--- src/rtl/imem_load_ctrl.sv ---
// imem_load_ctrl: streams a program image into instruction RAM, then serves 1-cycle core fetches
module imem_load_ctrl #(
  parameter int          DEPTH = 1024,
  parameter int          AW    = 10,
  parameter logic [31:0] NOP   = 32'h00000013
) (
  input  logic          clk,
  input  logic          reset,
  input  logic          load_start,
  input  logic          ld_valid,
  output logic          ld_ready,
  input  logic [31:0]   ld_data,
  input  logic          ld_last,
  input  logic          fetch_req,
  input  logic [63:0]   fetch_pc,
  output logic [31:0]   instr,
  output logic          instr_valid,
  output logic          fetch_fault,
  output logic          core_hold,
  output logic [AW:0]   load_count,
  output logic          load_err,
  output logic          mem_en,
  output logic          mem_we,
  output logic [AW-1:0] mem_addr,
  output logic [31:0]   mem_wdata,
  input  logic [31:0]   mem_rdata
);
  typedef enum logic [1:0] {IDLE, LOAD, RUN} state_t;
  state_t      state, state_n;
  logic [AW:0] cnt, cnt_n;
  logic        err, err_n;
  logic        v, f;
  logic [31:0] hold;
  logic        ok, acc, fire, full;
  always_comb begin
    ok        = fetch_pc[1:0] == 2'b00 && fetch_pc[63:AW+2] == '0;
    full      = cnt == (AW+1)'(DEPTH - 1);
    ld_ready  = !reset && state == LOAD && cnt < (AW+1)'(DEPTH);
    acc       = ld_ready && ld_valid;
    fire      = !reset && state == RUN && !load_start && fetch_req;
    mem_en    = acc || (fire && ok);
    mem_we    = acc;
    mem_addr  = acc ? cnt[AW-1:0] : fetch_pc[AW+1:2];
    mem_wdata = ld_data;
    state_n   = state;
    cnt_n     = acc ? cnt + 1'b1 : cnt;
    err_n     = err;
    if (state != LOAD && load_start) begin
      state_n = LOAD;
      cnt_n   = '0;
      err_n   = 1'b0;
    end else if (acc && (ld_last || full)) begin
      state_n = RUN;
      err_n   = !ld_last;
    end
  end
  always_ff @(posedge clk) begin
    if (reset) begin
      state <= IDLE;
      cnt   <= '0;
      err   <= 1'b0;
      v     <= 1'b0;
      f     <= 1'b0;
      hold  <= '0;
    end else begin
      state <= state_n;
      cnt   <= cnt_n;
      err   <= err_n;
      v     <= fire;
      f     <= fire && !ok;
      if (v) hold <= instr;
    end
  end
  // read data arrives straight from the RAM in the delivery cycle; hold keeps it stable afterwards
  assign instr       = v ? (f ? NOP : mem_rdata) : hold;
  assign instr_valid = v;
  assign fetch_fault = v && f;
  assign core_hold   = state != RUN;
  assign load_count  = cnt;
  assign load_err    = err;
endmodule
--- config.mk ---
export PLATFORM = asap7
export DESIGN_NAME = imem_load_ctrl
export DESIGN_NICKNAME = d
export VERILOG_FILES = /design/src/rtl/imem_load_ctrl.sv
export SDC_FILE = /design/constraint.sdc
export NUM_CORES = 1
export LEC_CHECK = 0
export BUFFER_PORTS_ARGS = -buffer_cell BUFx2_ASAP7_75t_R
export CAP_MARGIN = 20
export CORE_MARGIN = 1
export CORE_UTILIZATION = 44
export CORNER = BC
export DETAILED_ROUTE_END_ITERATION = 6
export GPL_TIMING_DRIVEN = 0
export PLACE_DENSITY = 0.9
export SLEW_MARGIN = 20
export SYNTH_ARGS = -nofsm -noshare
export SYNTH_HDL_FRONTEND = slang
export SYNTH_SLANG_ARGS = --single-unit
--- constraint.sdc ---
# times in ps, capacitances in fF
create_clock -name clk -period 470 [get_ports clk]
set_clock_uncertainty 20 [all_clocks]
set_input_delay 23.5 -clock clk [delete_from_list [all_inputs] [get_ports clk]]
set_output_delay 23.5 -clock clk [all_outputs]
set_load 1 [all_outputs]
### Yosys cells after proc, flatten, opt, wreduce, memory -nomap -nowiden

Index checks and enable logic that the tools add are counted.

| word-level totals | value |
|---|---|
| flip-flop bits (word level) | 48 |
| input port bits | 134 |
| output and inout bits | 92 |
| logic and storage cells | 41 |

| operators by class | value |
|---|---|
| add/subtract/negate cells | 1 |
| magnitude comparators | 1 |
| equal/unequal tests | 5 |
| mux-type cells | 5 |
| reductions and logical operators | 22 |

Operators by type and width:

| cell | count |
|---|---|
| 2-to-1 mux 32 bit | 2 |
| logical NOT 52 bit | 1 |
| logical AND 1 bit | 12 |
| adder 11 x 1 -> 11 bit (second input constant) | 1 |
| equality test 11 x 10 -> 1 bit (second input constant) | 1 |
| less-than comparator 11 bit (second input constant) | 1 |
| 2-to-1 mux 10 bit | 1 |
| logical NOT 1 bit | 4 |
| equality test 2 x 1 -> 1 bit (second input constant) | 1 |
| equality test 2 bit (second input constant) | 1 |
| logical NOT 2 bit | 1 |
| logical OR 1 bit | 2 |
| 2-to-1 mux 1 bit | 2 |
| inequality test 2 x 1 -> 1 bit (second input constant) | 1 |
| inequality test 2 bit (second input constant) | 1 |
| nonzero test 2 bit | 1 |
| OR reduction 2 bit | 1 |

### Logic depth before layout (Yosys ltp)

Gate-level depths: netlist (run 1).

| depth | value |
|---|---|
| depth after elaboration | 7 |
| gate-level depth with buffers | 6 |
| gate-level depth less buffers | 6 |

### Worst setup path before layout (run 1)

No wires, ideal clock.

| path | value |
|---|---|
| kind | register -> register |
| start | reg state[1] |
| end | reg err, in the netlist load_err |
| library setup time | 15.2 ps |
| data arrival time | 175.6 ps |
| data required time | 434.8 ps |
| slack | 259.2 ps |
| cell stages (with the launch flop) | 7 |
| buffers on the path | 1 |
| period minus slack after synthesis | 210.8 ps |
| cell sequence | DFFHQNx1 > INVx2 > OR5x1 > BUFx6f > OR5x1 > NAND2x1 > AND3x2 |

| on the way | value |
|---|---|
| cells in the longest elaborated chain, start to end | 5 |
| elaborated cells on any way between the ends | 8 |
| classes of those cells | eq/ne (2); reduce/logical (6) |

Ends and longest elaborated chain:

| what | line | text |
|---|---|---|
| from (decl) | 29 | `state_t state, state_n;` |
| from (signal assigned) | 66 | `state <= state_n;` |
| equality test 2 x 1 -> 1 bit | 38 | `ld_ready = !reset && state == LOAD && cnt < (AW+1)'(DEPTH);` |
| logical AND 1 bit (2 in a row) | 38 |  |
| logical AND 1 bit | 39 | `acc = ld_ready && ld_valid;` |
| logical AND 1 bit | 52 | `end else if (acc && (ld_last \|\| full)) begin` |
| to (signal assigned) | 68 | `err <= err_n;` |
| to (decl) | 31 | `logic err, err_n;` |

Several ways; a longest one is shown, not always the timed one.
A chain may end at the register's enable or synchronous reset.

### Worst setup path after layout (run 1)

| path | value |
|---|---|
| start | reg state[1] |
| end | out mem_addr[5] |

| on the way | value |
|---|---|
| cells in the longest elaborated chain, start to end | 5 |

Ends and longest elaborated chain:

| what | line | text |
|---|---|---|
| equality test 2 x 1 -> 1 bit | 38 |  |
| logical AND 1 bit (2 in a row) | 38 |  |
| logical AND 1 bit | 39 |  |
| 2-to-1 mux 10 bit | 43 | `mem_addr = acc ? cnt[AW-1:0] : fetch_pc[AW+1:2];` |
| to (decl) | 24 | `output logic [AW-1:0] mem_addr,` |

No other way between the ends.

==> results of run 1 <==
-- cells in the mapped netlist, types with 4 or more instances --
master / n
AO21x1: 12
AND2x2: 45
NAND2x1: 9
INVx1: 54
DFFHQNx1: 48
XNOR2x2: 5
BUFx2: 44
OR5x1: 5
AO22x1: 29
AND3x1: 7
NOR2x1: 4
OR4x1: 18
OR3x1: 5
-- stage by stage --
step	setup WS, ps	power, uW	instances	util [%]
floorplan	259	178	299	-
global placement	241	207	556	66.7
detailed placement	241	208	556	66.7
CTS	189	296	627	73.6
global route	181	304	634	74.3
finish	191	296	634	74.3
-- layout make-up --
cell class	instances	area, sq um	area share [%]
flip-flops and latches	48	14.0	24.5
plain buffers	45	3.35	5.87
repair buffers	263	19.2	33.5
multi-input cells	150	15.6	27.2
inverters	56	2.48	4.34
well taps	64	1.87	3.26
clock inverters	1	0.0729	0.128
clock buffers	7	0.671	1.17
-- registers in the layout, summed over array words and instances (netlist names) --
signal / cells
f: 1
hold: 32
instr_valid: 1
load_count: 11
load_err: 1
state: 2
-- repair_timing --
item	4_1_cts	5_1_grt
hold buffers	63	7
gates resized for setup	0	0
endpoints found under the hold margin	39	7
-- power by group --
| part | leakage, uW | switching [uW] | internal, uW |
|---|---|---|---|
| logic | 0.0272 | 20.0 | 40.5 |
| registers | 0.00792 | 0.686 | 154 |
| clock network | 0.000538 | 48.0 | 32.9 |
| total | 0.0357 | 68.7 | 227 |
-- cells by family after synthesis --
family,count (synthesis),share of synthesized area [%]
AOI/OAI and AO/OA,48,16.2
xor gates and xnor gates,5,2.27
buffers and inverters,101,16.5
DFF,48,39.6
and+or+nand+nor,97,25.5
-- worst max path at each step --
stage,end,slack (ps),depth (start not counted)
after floorplan,load_err$_SDFFE_PP0P_,259,6
final,mem_addr[5],191,7
after detailed placement,mem_addr[5],241,7
after global placement,mem_addr[4],241,7
after global routing,mem_addr[5],181,7
after CTS,mem_addr[5],189,7
-- worst max-delay path, cell delays in order, from the launching register on --
cell	delay (ps)
DFFHQNx1	49
INVx2	11
OR5x1	37
INVx1	22
BUFx2	29
AND2x2	19
AO21x1	12
BUFx2	14
-- per-layer routing --
layer | vias to the layer above | GRT usage, % | share of wire, %
M1 | 1485 | - | -
M2 | 1746 | 19.5 | 31
M3 | 327 | 21.1 | 45
M4 | 145 | 4.99 | 12
M5 | 0 | 6.69 | 11
M6 | 0 | 0 | 0
M7 | - | 0 | 0
==> qor.yml, run 1 <==
run_status: "completed"
clock_sinks: 48
hold_path_depth: 4
synthCells: 299
ys.flop_type: "DFFHQNx1"
final_cell_mix: "313 x BUFx2, 54 x INVx1, 48 x DFFHQNx1, 45 x AND2x2, 29 x AO22x1"
routed_wl_um: 1080
crit_type: "reg2out"
fp.dieW_um: 11.0
cts_made_buffers: 5
hold_start: "mem_rdata[27]"
grt_usage_pct: 10.6
worstSetupEndpointType: "output port"
yosys_warnings: 1
rows: 32
irDropWorstVdd_mv: 1.96
io_pins: 226
avgSynthCellArea_sq_um: 0.118
drtIter0Drc: 40
htreeDepth: 2
rsz0062_at_grt: "false"
drt-wirelength-per-cell_um: 1.70
cts_tree: "built"
crit_path_start: "state[1]$_SDFFE_PP0P_"
hpwl_um: 837
worstPathArrival_ps: 235
drv_slew: 0
regToRegEndpoint: "load_err$_SDFFE_PP0P_"
drc: 0
fin_tns_setup_ps: 0
synth_top_area_share_pct: 39.6
dieArea_sq_um: 120
final_common_cell: "BUFx2"
root_buffer: "BUFx2"
initial_core_util_pct: 46.0
place_congestion: 0.568
async_reset_ff_share_pct: 0
cap_violations: 0
m4_length_um: 131
area_growth_pct: 61.6
grt_pass1_wl_um: 1690
finalSetupViolations: 0
first_global_vias: 3778
syn-num-nets: 433
r2r_cells: 6
min_to: "hold[27]$_SDFFE_PP0P_"
die_y_um: 11.0
num_antenna_cells: 0
hold_ws_ps: 1.21
final-hold-violation-count: 0
start_kind: "register"
placed_cell_area_sq_um: 51.3
dr_wl_m3_um: 485
clkTransAtPathRegs_ps: 29
coreArea_sq_um: 77.0
drt_first_pass_iters: 3
grt_start_max_net_pins: 15
min-delay-path-class: "in2reg"
place.port_buffers: 193
cp_data_required_time_ps: 427
clk_latency_ps: 41
stdcell_area_sq_um: 57.2
min_period_ps: 279
fmax_mhz: 3590
relSlewSlack_pct: 84.2
timing.final.crit_share_pct: 59.3
reg2reg_slack_ps: 253
drive_above_1_share_pct: 65.1
worstPathMaxFanout: 10
reg2reg_from: "state[1]$_SDFFE_PP0P_"
synth.area.top_cells: "DFFHQNx1 40%, AND2x2 11%, AO22x1 11%"
ant_nets: 0
cts_buffer_depth: 2
yosys_register_bits: 48
grt.overflow.total: 0
max_slew.worst_pin.slew_ps: 50.4
p_per_area_nw_per_um2: 5170
ys_types: 23
yosysSeqAreaShare_pct: 39.6
vias: 3703
vias_per_cell: 5.84
cts_setup_buffers: 0
netlist_area_sq_um: 35.4
p_leak_uw: 0.0357
nets: 703
fill_cells: 395
synth_area_leader_cell: "DFFHQNx1"
m2_length_um: 336
(Power assumes the default switching activity.)
==> inputs of run 2 (changes only) <==
- CORE_UTILIZATION: 44 -> 41
- PLACE_DENSITY: 0.9 -> 0.85
- clock period: 470 -> 260 ps (I/O delays scaled with it)
==> run 2 against run 1 <==
Against the previous run: worst setup slack lost 180 ps; core utilization shrank 4.1 points; sequential power grew 81%; flip-flop and latch count is the same; critical path depth shrank 1; count of clock-buffer cells in the layout is the same; cell area grew 4.1%; combinational power grew 87%; die area grew 6.0%; global-route usage grew 0.40 points; non-clock buffer count grew 30; critical path type unchanged; largest power group unchanged; highest routed layer unchanged.
==> qor.yml, run 2 (synthesis results as in run 1) <==
final_cell_mix: "343 x BUFx2, 53 x INVx1, 48 x DFFHQNx1, 45 x AND2x2, 29 x AO22x1"  # was 313 x BUFx2, 54 x INVx1, 48 x DFFHQNx1, 45 x AND2x2, 29 x AO22x1
htreeDepth: 2  # unchanged
worstPathArrival_ps: 217  # was 235 ps
fp.dieW_um: 11.3  # was 11.0 um
clock_power_share_pct: 27.5  # was 27.4%
fmax_mhz: 3990
hpwl_um: 846  # was 837 um
routed_wl_um: 1150  # was 1080 um
p_seq_share_pct: 51.6  # was 52.2%
crit_type: "reg2out"  # unchanged
clk_latency_ps: 41  # about the same
dp_slack_ps: 40.4  # was 241 ps
relSlewSlack_pct: 83.9  # was 84.2%
cap_violations: 0  # unchanged
clock_sinks: 48  # unchanged
final-hold-violation-count: 0  # unchanged
utilization_pct: 70.2  # was 74.3%
timing.final.crit_share_pct: 96.3
run_status: "completed"  # unchanged
fin_tns_setup_ps: 0  # unchanged
switchingPower_uw: 128  # was 68.7 uW
nets: 733  # was 703
regArea_sq_um: 14.0  # unchanged
place.port_buffers: 193  # unchanged
initial_core_util_pct: 41.7  # was 46.0%
clkTransAtPathRegs_ps: 33  # was 29 ps
grt_pass1_wl_um: 1810  # was 1690 um
io_pins: 226  # unchanged
dieArea_sq_um: 127  # was 120 sq um
final_common_cell: "BUFx2"  # unchanged
fill_cells: 410  # was 395
place_congestion: 0.593  # was 0.568
num_antenna_cells: 0  # unchanged
multi_input_area_sq_um: 15.6  # unchanged
coreArea_sq_um: 84.8  # was 77.0 sq um
worstSetupEndpointType: "output port"  # unchanged
grt_usage_pct: 11.1  # was 10.6%
start_kind: "register"  # unchanged
drv_slew: 0  # unchanged
combPwrFrac_pct: 20.9  # was 20.4%
p_per_area_nw_per_um2: 9090  # was 5170 nW/um^2
r2r_cells: 7  # was 6
drtIter0Drc: 82  # was 40
switching_share_pct: 23.7  # was 23.2%
root_buffer: "BUFx2"  # unchanged
rows: 34  # was 32
min_period_ps: 250
drt-wirelength-per-cell_um: 1.73  # was 1.70 um
p_leak_uw: 0.0376  # was 0.0357 uW
cp_data_required_time_ps: 227  # was 427 ps
max_slew.worst_pin.slew_ps: 51.6  # was 50.4 ps
drc: 0  # unchanged
drt_first_pass_iters: 4  # was 3
ant_nets: 0  # unchanged
die_y_um: 11.3  # was 11.0 um
vias_per_cell: 5.68  # was 5.84
worst_slack_ps: 9.63  # was 191 ps
vias: 3791  # was 3703
cts_tree: "built"  # unchanged
cts_made_buffers: 5  # unchanged
drive_above_1_share_pct: 67.0  # was 65.1%
largest_reg_flops: 32  # unchanged
grt.overflow.total: 0  # unchanged
cts_buffer_depth: 2  # unchanged
rsz0062_at_grt: "false"  # unchanged
min-delay-path-class: "in2reg"  # unchanged
internal-power_uw: 413  # was 227 uW
first_global_vias: 4094  # was 3778
hold_path_depth: 5  # was 4
grt_start_max_net_pins: 16  # was 15
largest-register: "hold"  # unchanged
area_growth_pct: 68.1  # was 61.6%
worstPathMaxFanout: 10  # unchanged
irDropWorstVdd_mv: 3.10  # was 1.96 mV
finalSetupViolations: 0  # unchanged
-- run 2: changes by cell type in the layout (fill, tap and decap cells not counted), sizes merged --
cell,change
BUF,+30
-- run 2: critical path, cell delays in order, from the launching register on --
cell      delay, ps
DFFHQNx1         49
INVx2            11
OR5x1            40
BUFx6f           19
BUFx2            23
AO21x1           18
BUFx2            14
-- run 2: final timing paths --
check                               from                          end  slack [ps]
min reg2reg  load_count[10]$_SDFFE_PP0P_  load_count[10]$_SDFFE_PP0P_          22
max                state[1]$_SDFFE_PP0P_                  mem_addr[9]          10
max reg2reg        state[1]$_SDFFE_PP0P_        load_err$_SDFFE_PP0P_          29
min                         mem_rdata[9]         hold[9]$_SDFFE_PP0P_           1
-- run 2: area by class of cell --
cell class / count / share of cell area, %
Timing Repair Buffer: 294 / 36.0
Multi-Input combinational cell: 150 / 26.2
Sequential cell: 48 / 23.5
Buffer: 44 / 5.51
Inverter: 56 / 4.19
Tap cell: 68 / 3.33
Clock buffer: 7 / 1.13
Clock inverter: 1 / 0.123
-- run 2: what timing repair did --
action | 4_1_cts | 5_1_grt
hold endpoints to repair | 48 | 0
gates resized for setup | 1 | 0
hold buffers | 101 | 0
setup buffers | 0 | 0
setup endpoints to repair | 8 | 0
-- run 2: layer usage --
layer	vias up	routed length, um	global-route usage, %
M1	1545	-	-
M7	-	0	0
M2	1806	356	20.0
M3	316	548	23.3
M4	124	154	5.91
M6	0	0	0
M5	0	95	4.76
-- run 2: stage by stage --
stage / total power, uW / instance area (sq um) / cells / hold WS [ps]
3_3_place_gp: 375 / 51.4 / 560 / 14.9
4_1_cts: 542 / 59.5 / 668 / 0.0532
3_5_place_dp: 376 / 51.4 / 560 / 15.4
2_1_floorplan: 322 / 35.4 / 299 / 2.09
6_report: 541 / 59.5 / 668 / 1.04
5_1_grt: 554 / 59.5 / 668 / 0.0865
-- run 2: power by group through the flow --
stage                     Clock [uW]  Sequential [uW]  Combinational [uW]
final                            149              279                 113
after global routing             158              279                 117
after CTS                        151              279                 112
after detailed placement           0              290                86.1
after global placement             0              290                85.0
after floorplan                    0              290                32.4
==> inputs of run 3 (changes only) <==
--- a/config.mk
+++ b/config.mk
@@ -13,4 +13,5 @@
 export DETAILED_ROUTE_END_ITERATION = 6
 export GPL_TIMING_DRIVEN = 0
+export HOLD_SLACK_MARGIN = 10.0
 export PLACE_DENSITY = 0.85
 export SLEW_MARGIN = 20
==> constraint.sdc (replaced) <==
# times in ps, capacitances in fF
create_clock -name clk -period 260 [get_ports clk]
set_clock_uncertainty 20 [all_clocks]
set_input_delay 52 -clock clk [delete_from_list [all_inputs] [get_ports clk]]
set_output_delay 52 -clock clk [all_outputs]
set_load 1 [all_outputs]
==> run 3 against run 2 <==
Against the previous run: the flow now finishes with violations (setup timing); sequential power hardly changed; via count is 11% lower; global-route usage shrank 1.7 points; critical path depth increased by 1; register-to-register slack about the same; cell count decreased by 13%; sequential share of layout area is 2.3 points higher; core utilization fell by 6.3 points; highest routed layer unchanged; flip-flop and latch count stayed put; hold slack improved by 12 ps; count of clock-buffer cells in the layout is the same.
==> qor.yml, run 3 (synthesis results as in run 1) <==
final-hold-violation-count: 0  # unchanged
r2r_cells: 7  # unchanged
dieArea_sq_um: 127  # unchanged
timing.final.crit_share_pct: 106  # was 96.3%
grt_pass1_wl_um: 1540  # was 1810 um
drt_first_pass_iters: 2  # was 4
grt_busiest_layer: "M3"  # unchanged
power_uw: 522  # was 541 uW
grt_start_max_net_pins: 20  # was 16
vias: 3386  # was 3791
fin_tns_setup_ps: -187  # was 0 ps
run_status: "finished with violations"  # was completed
place_congestion: 0.593  # unchanged
cts_tree: "built"  # unchanged
fill_cells: 444  # was 410
cts_made_buffers: 5  # unchanged
root_buffer: "BUFx2"  # unchanged
m2_length_um: 311  # was 356 um
regArea_sq_um: 14.0  # about the same
min_period_ps: 277  # was 250 ps
htreeDepth: 2  # unchanged
violations: "setup timing"
area_growth_pct: 53.1  # was 68.1%
drive_above_1_share_pct: 61.6  # was 67.0%
die_y_um: 11.3  # unchanged
stdcell_count: 581  # was 668
dr_wl_m3_um: 428  # was 548 um
cp_data_required_time_ps: 188  # was 227 ps
cts_buffer_depth: 2  # unchanged
largest_reg_flops: 32  # unchanged
worstSetupEndpointType: "output port"  # unchanged
p_leak_uw: 0.0352  # was 0.0376 uW
irDropWorstVdd_mv: 3.26  # was 3.10 mV
crit_type: "reg2out"  # unchanged
worstPathArrival_ps: 205  # was 217 ps
initial_core_util_pct: 41.7  # unchanged
max_slew.worst_pin.slew_ps: 51.2  # was 51.6 ps
coreArea_sq_um: 84.8  # unchanged
drt-wirelength-per-cell_um: 1.71  # was 1.73 um
placed_cell_area_sq_um: 51.4  # unchanged
placed_cells: 560  # unchanged
drtIter0Drc: 101  # was 82
regToRegEndpoint: "load_err$_SDFFE_PP0P_"  # unchanged
worstPathMaxFanout: 5  # was 10
final_common_cell: "BUFx2"  # unchanged
utilization_pct: 63.9  # was 70.2%
grt.overflow.total: 0  # unchanged
drv_slew: 0  # unchanged
vias_per_cell: 5.83  # was 5.68
largest-register: "hold"  # unchanged
multi_input_area_sq_um: 15.8  # was 15.6 sq um
m4_length_um: 165  # was 154 um
rows: 34  # unchanged
min-delay-path-class: "in2reg"  # unchanged
p_per_area_nw_per_um2: 9630  # was 9090 nW/um^2
reg2reg_slack_ps: 29  # about the same
rsz0062_at_grt: "true"  # was false
final_cell_mix: "231 x BUFx2, 53 x INVx1, 47 x DFFHQNx1, 40 x AND2x2, 29 x AO22x1"  # was 343 x BUFx2, 53 x INVx1, 48 x DFFHQNx1, 45 x AND2x2, 29 x AO22x1
fmax_mhz: 3610  # was 3990 MHz
clkTransAtPathRegs_ps: 32  # was 33 ps
nets: 646  # was 733
cap_violations: 0  # unchanged
num_antenna_cells: 0  # unchanged
reg2reg_from: "load_count[10]$_SDFFE_PP0P_"  # was state[1]$_SDFFE_PP0P_
io_pins: 226  # unchanged
finalSetupViolations: 12  # was 0
stdcell_area_sq_um: 54.2  # was 59.5 sq um
grt_usage_pct: 9.37  # was 11.1%
clock_sinks: 48  # unchanged
min_to: "instr_valid$_SDFF_PP0_"  # was hold[9]$_SDFFE_PP0P_
m2_usage_pct: 16.8  # was 20.0%
relSlewSlack_pct: 84.0  # was 83.9%
fp.dieW_um: 11.3  # unchanged
clk_latency_ps: 41  # about the same
start_kind: "register"  # unchanged
hold_path_depth: 3  # was 5
hold_start: "load_start"  # was mem_rdata[9]
routed_wl_um: 996  # was 1150 um
first_global_vias: 3587  # was 4094
grt_use_m3_pct: 17.7  # was 23.3%
use_m4_pct: 7.23  # was 5.91%
ant_nets: 0  # unchanged
worst_slack_ps: -16.7  # was 9.63 ps
place.port_buffers: 193  # unchanged
drc: 0  # unchanged
hpwl_um: 846  # unchanged
[run 3: changes by cell type in the layout (fill, tap and decap cells not counted)]
cell	change
BUFx2	-112
BUFx3	+19
BUFx6f	+6
AND2x2	-5
AND2x4	+5
DFFHQNx1	-1
DFFHQNx2	+1
[run 3: stage by stage]
| step | setup slack (ps) | hold WS, ps |
|---|---|---|
| after floorplan | 21.6 | 19.3 |
| after global placement | -13.1 | 20.9 |
| after detailed placement | -14.6 | 21.3 |
| after CTS | -17.5 | 10.6 |
| after global routing | -23.7 | 11.1 |
| final | -16.7 | 13.1 |
[run 3: worst max path at each step]
stage          cells past startpoint                        start           to
5_1_grt                            7  load_count[10]$_SDFFE_PP0P_  mem_addr[6]
3_5_place_dp                       8                     ld_valid  mem_addr[6]
2_1_floorplan                      6                     ld_valid  mem_addr[1]
3_3_place_gp                       8                     ld_valid  mem_addr[8]
4_1_cts                            7  load_count[10]$_SDFFE_PP0P_  mem_addr[6]
6_report                           7  load_count[10]$_SDFFE_PP0P_  mem_addr[6]
[run 3: timing repair]
action / 4_1_cts / 5_1_grt
hold buffers: 2 / 1
pin swaps: 1 / 0
gates resized for setup: 27 / 2
setup endpoints to repair: 42 / 19
hold endpoints to repair: 2 / 1
cloned: 1 / 0
setup buffers: 7 / 3
[run 3: report_power, final]
part / switching, uW / total (uW) / internal, uW
clock network: 90.0 / 150 / 59.6
registers: 1.24 / 279 / 278
logic: 31.4 / 92.8 / 61.3
[run 3: area by class of cell]
class | count | share of cell area (%)
multi-input combinational | 150 | 29.3
timing repair buffer | 207 | 29.0
sequential | 48 | 25.9
buffer | 44 | 6.22
inverter | 56 | 4.60
tap | 68 | 3.66
clock buffer | 7 | 1.24
clock inverter | 1 | 0.135
[run 3: critical path, cell delays in order, from the launching register on]
cell and delay [ps]:
DFFHQNx1 50, INVx2 8, OR5x1 37, INVx2 14, BUFx6f 16, AND2x2 15, AO21x1 11, BUFx3 13
[run 3: per-layer routing]
layer / part of all wire [%] / up-vias
M2: 31 / 1581
M5: 9.0 / 0
M1: - / 1371
M7: 0 / -
M3: 43 / 312
M4: 17 / 122
M6: 0 / 0
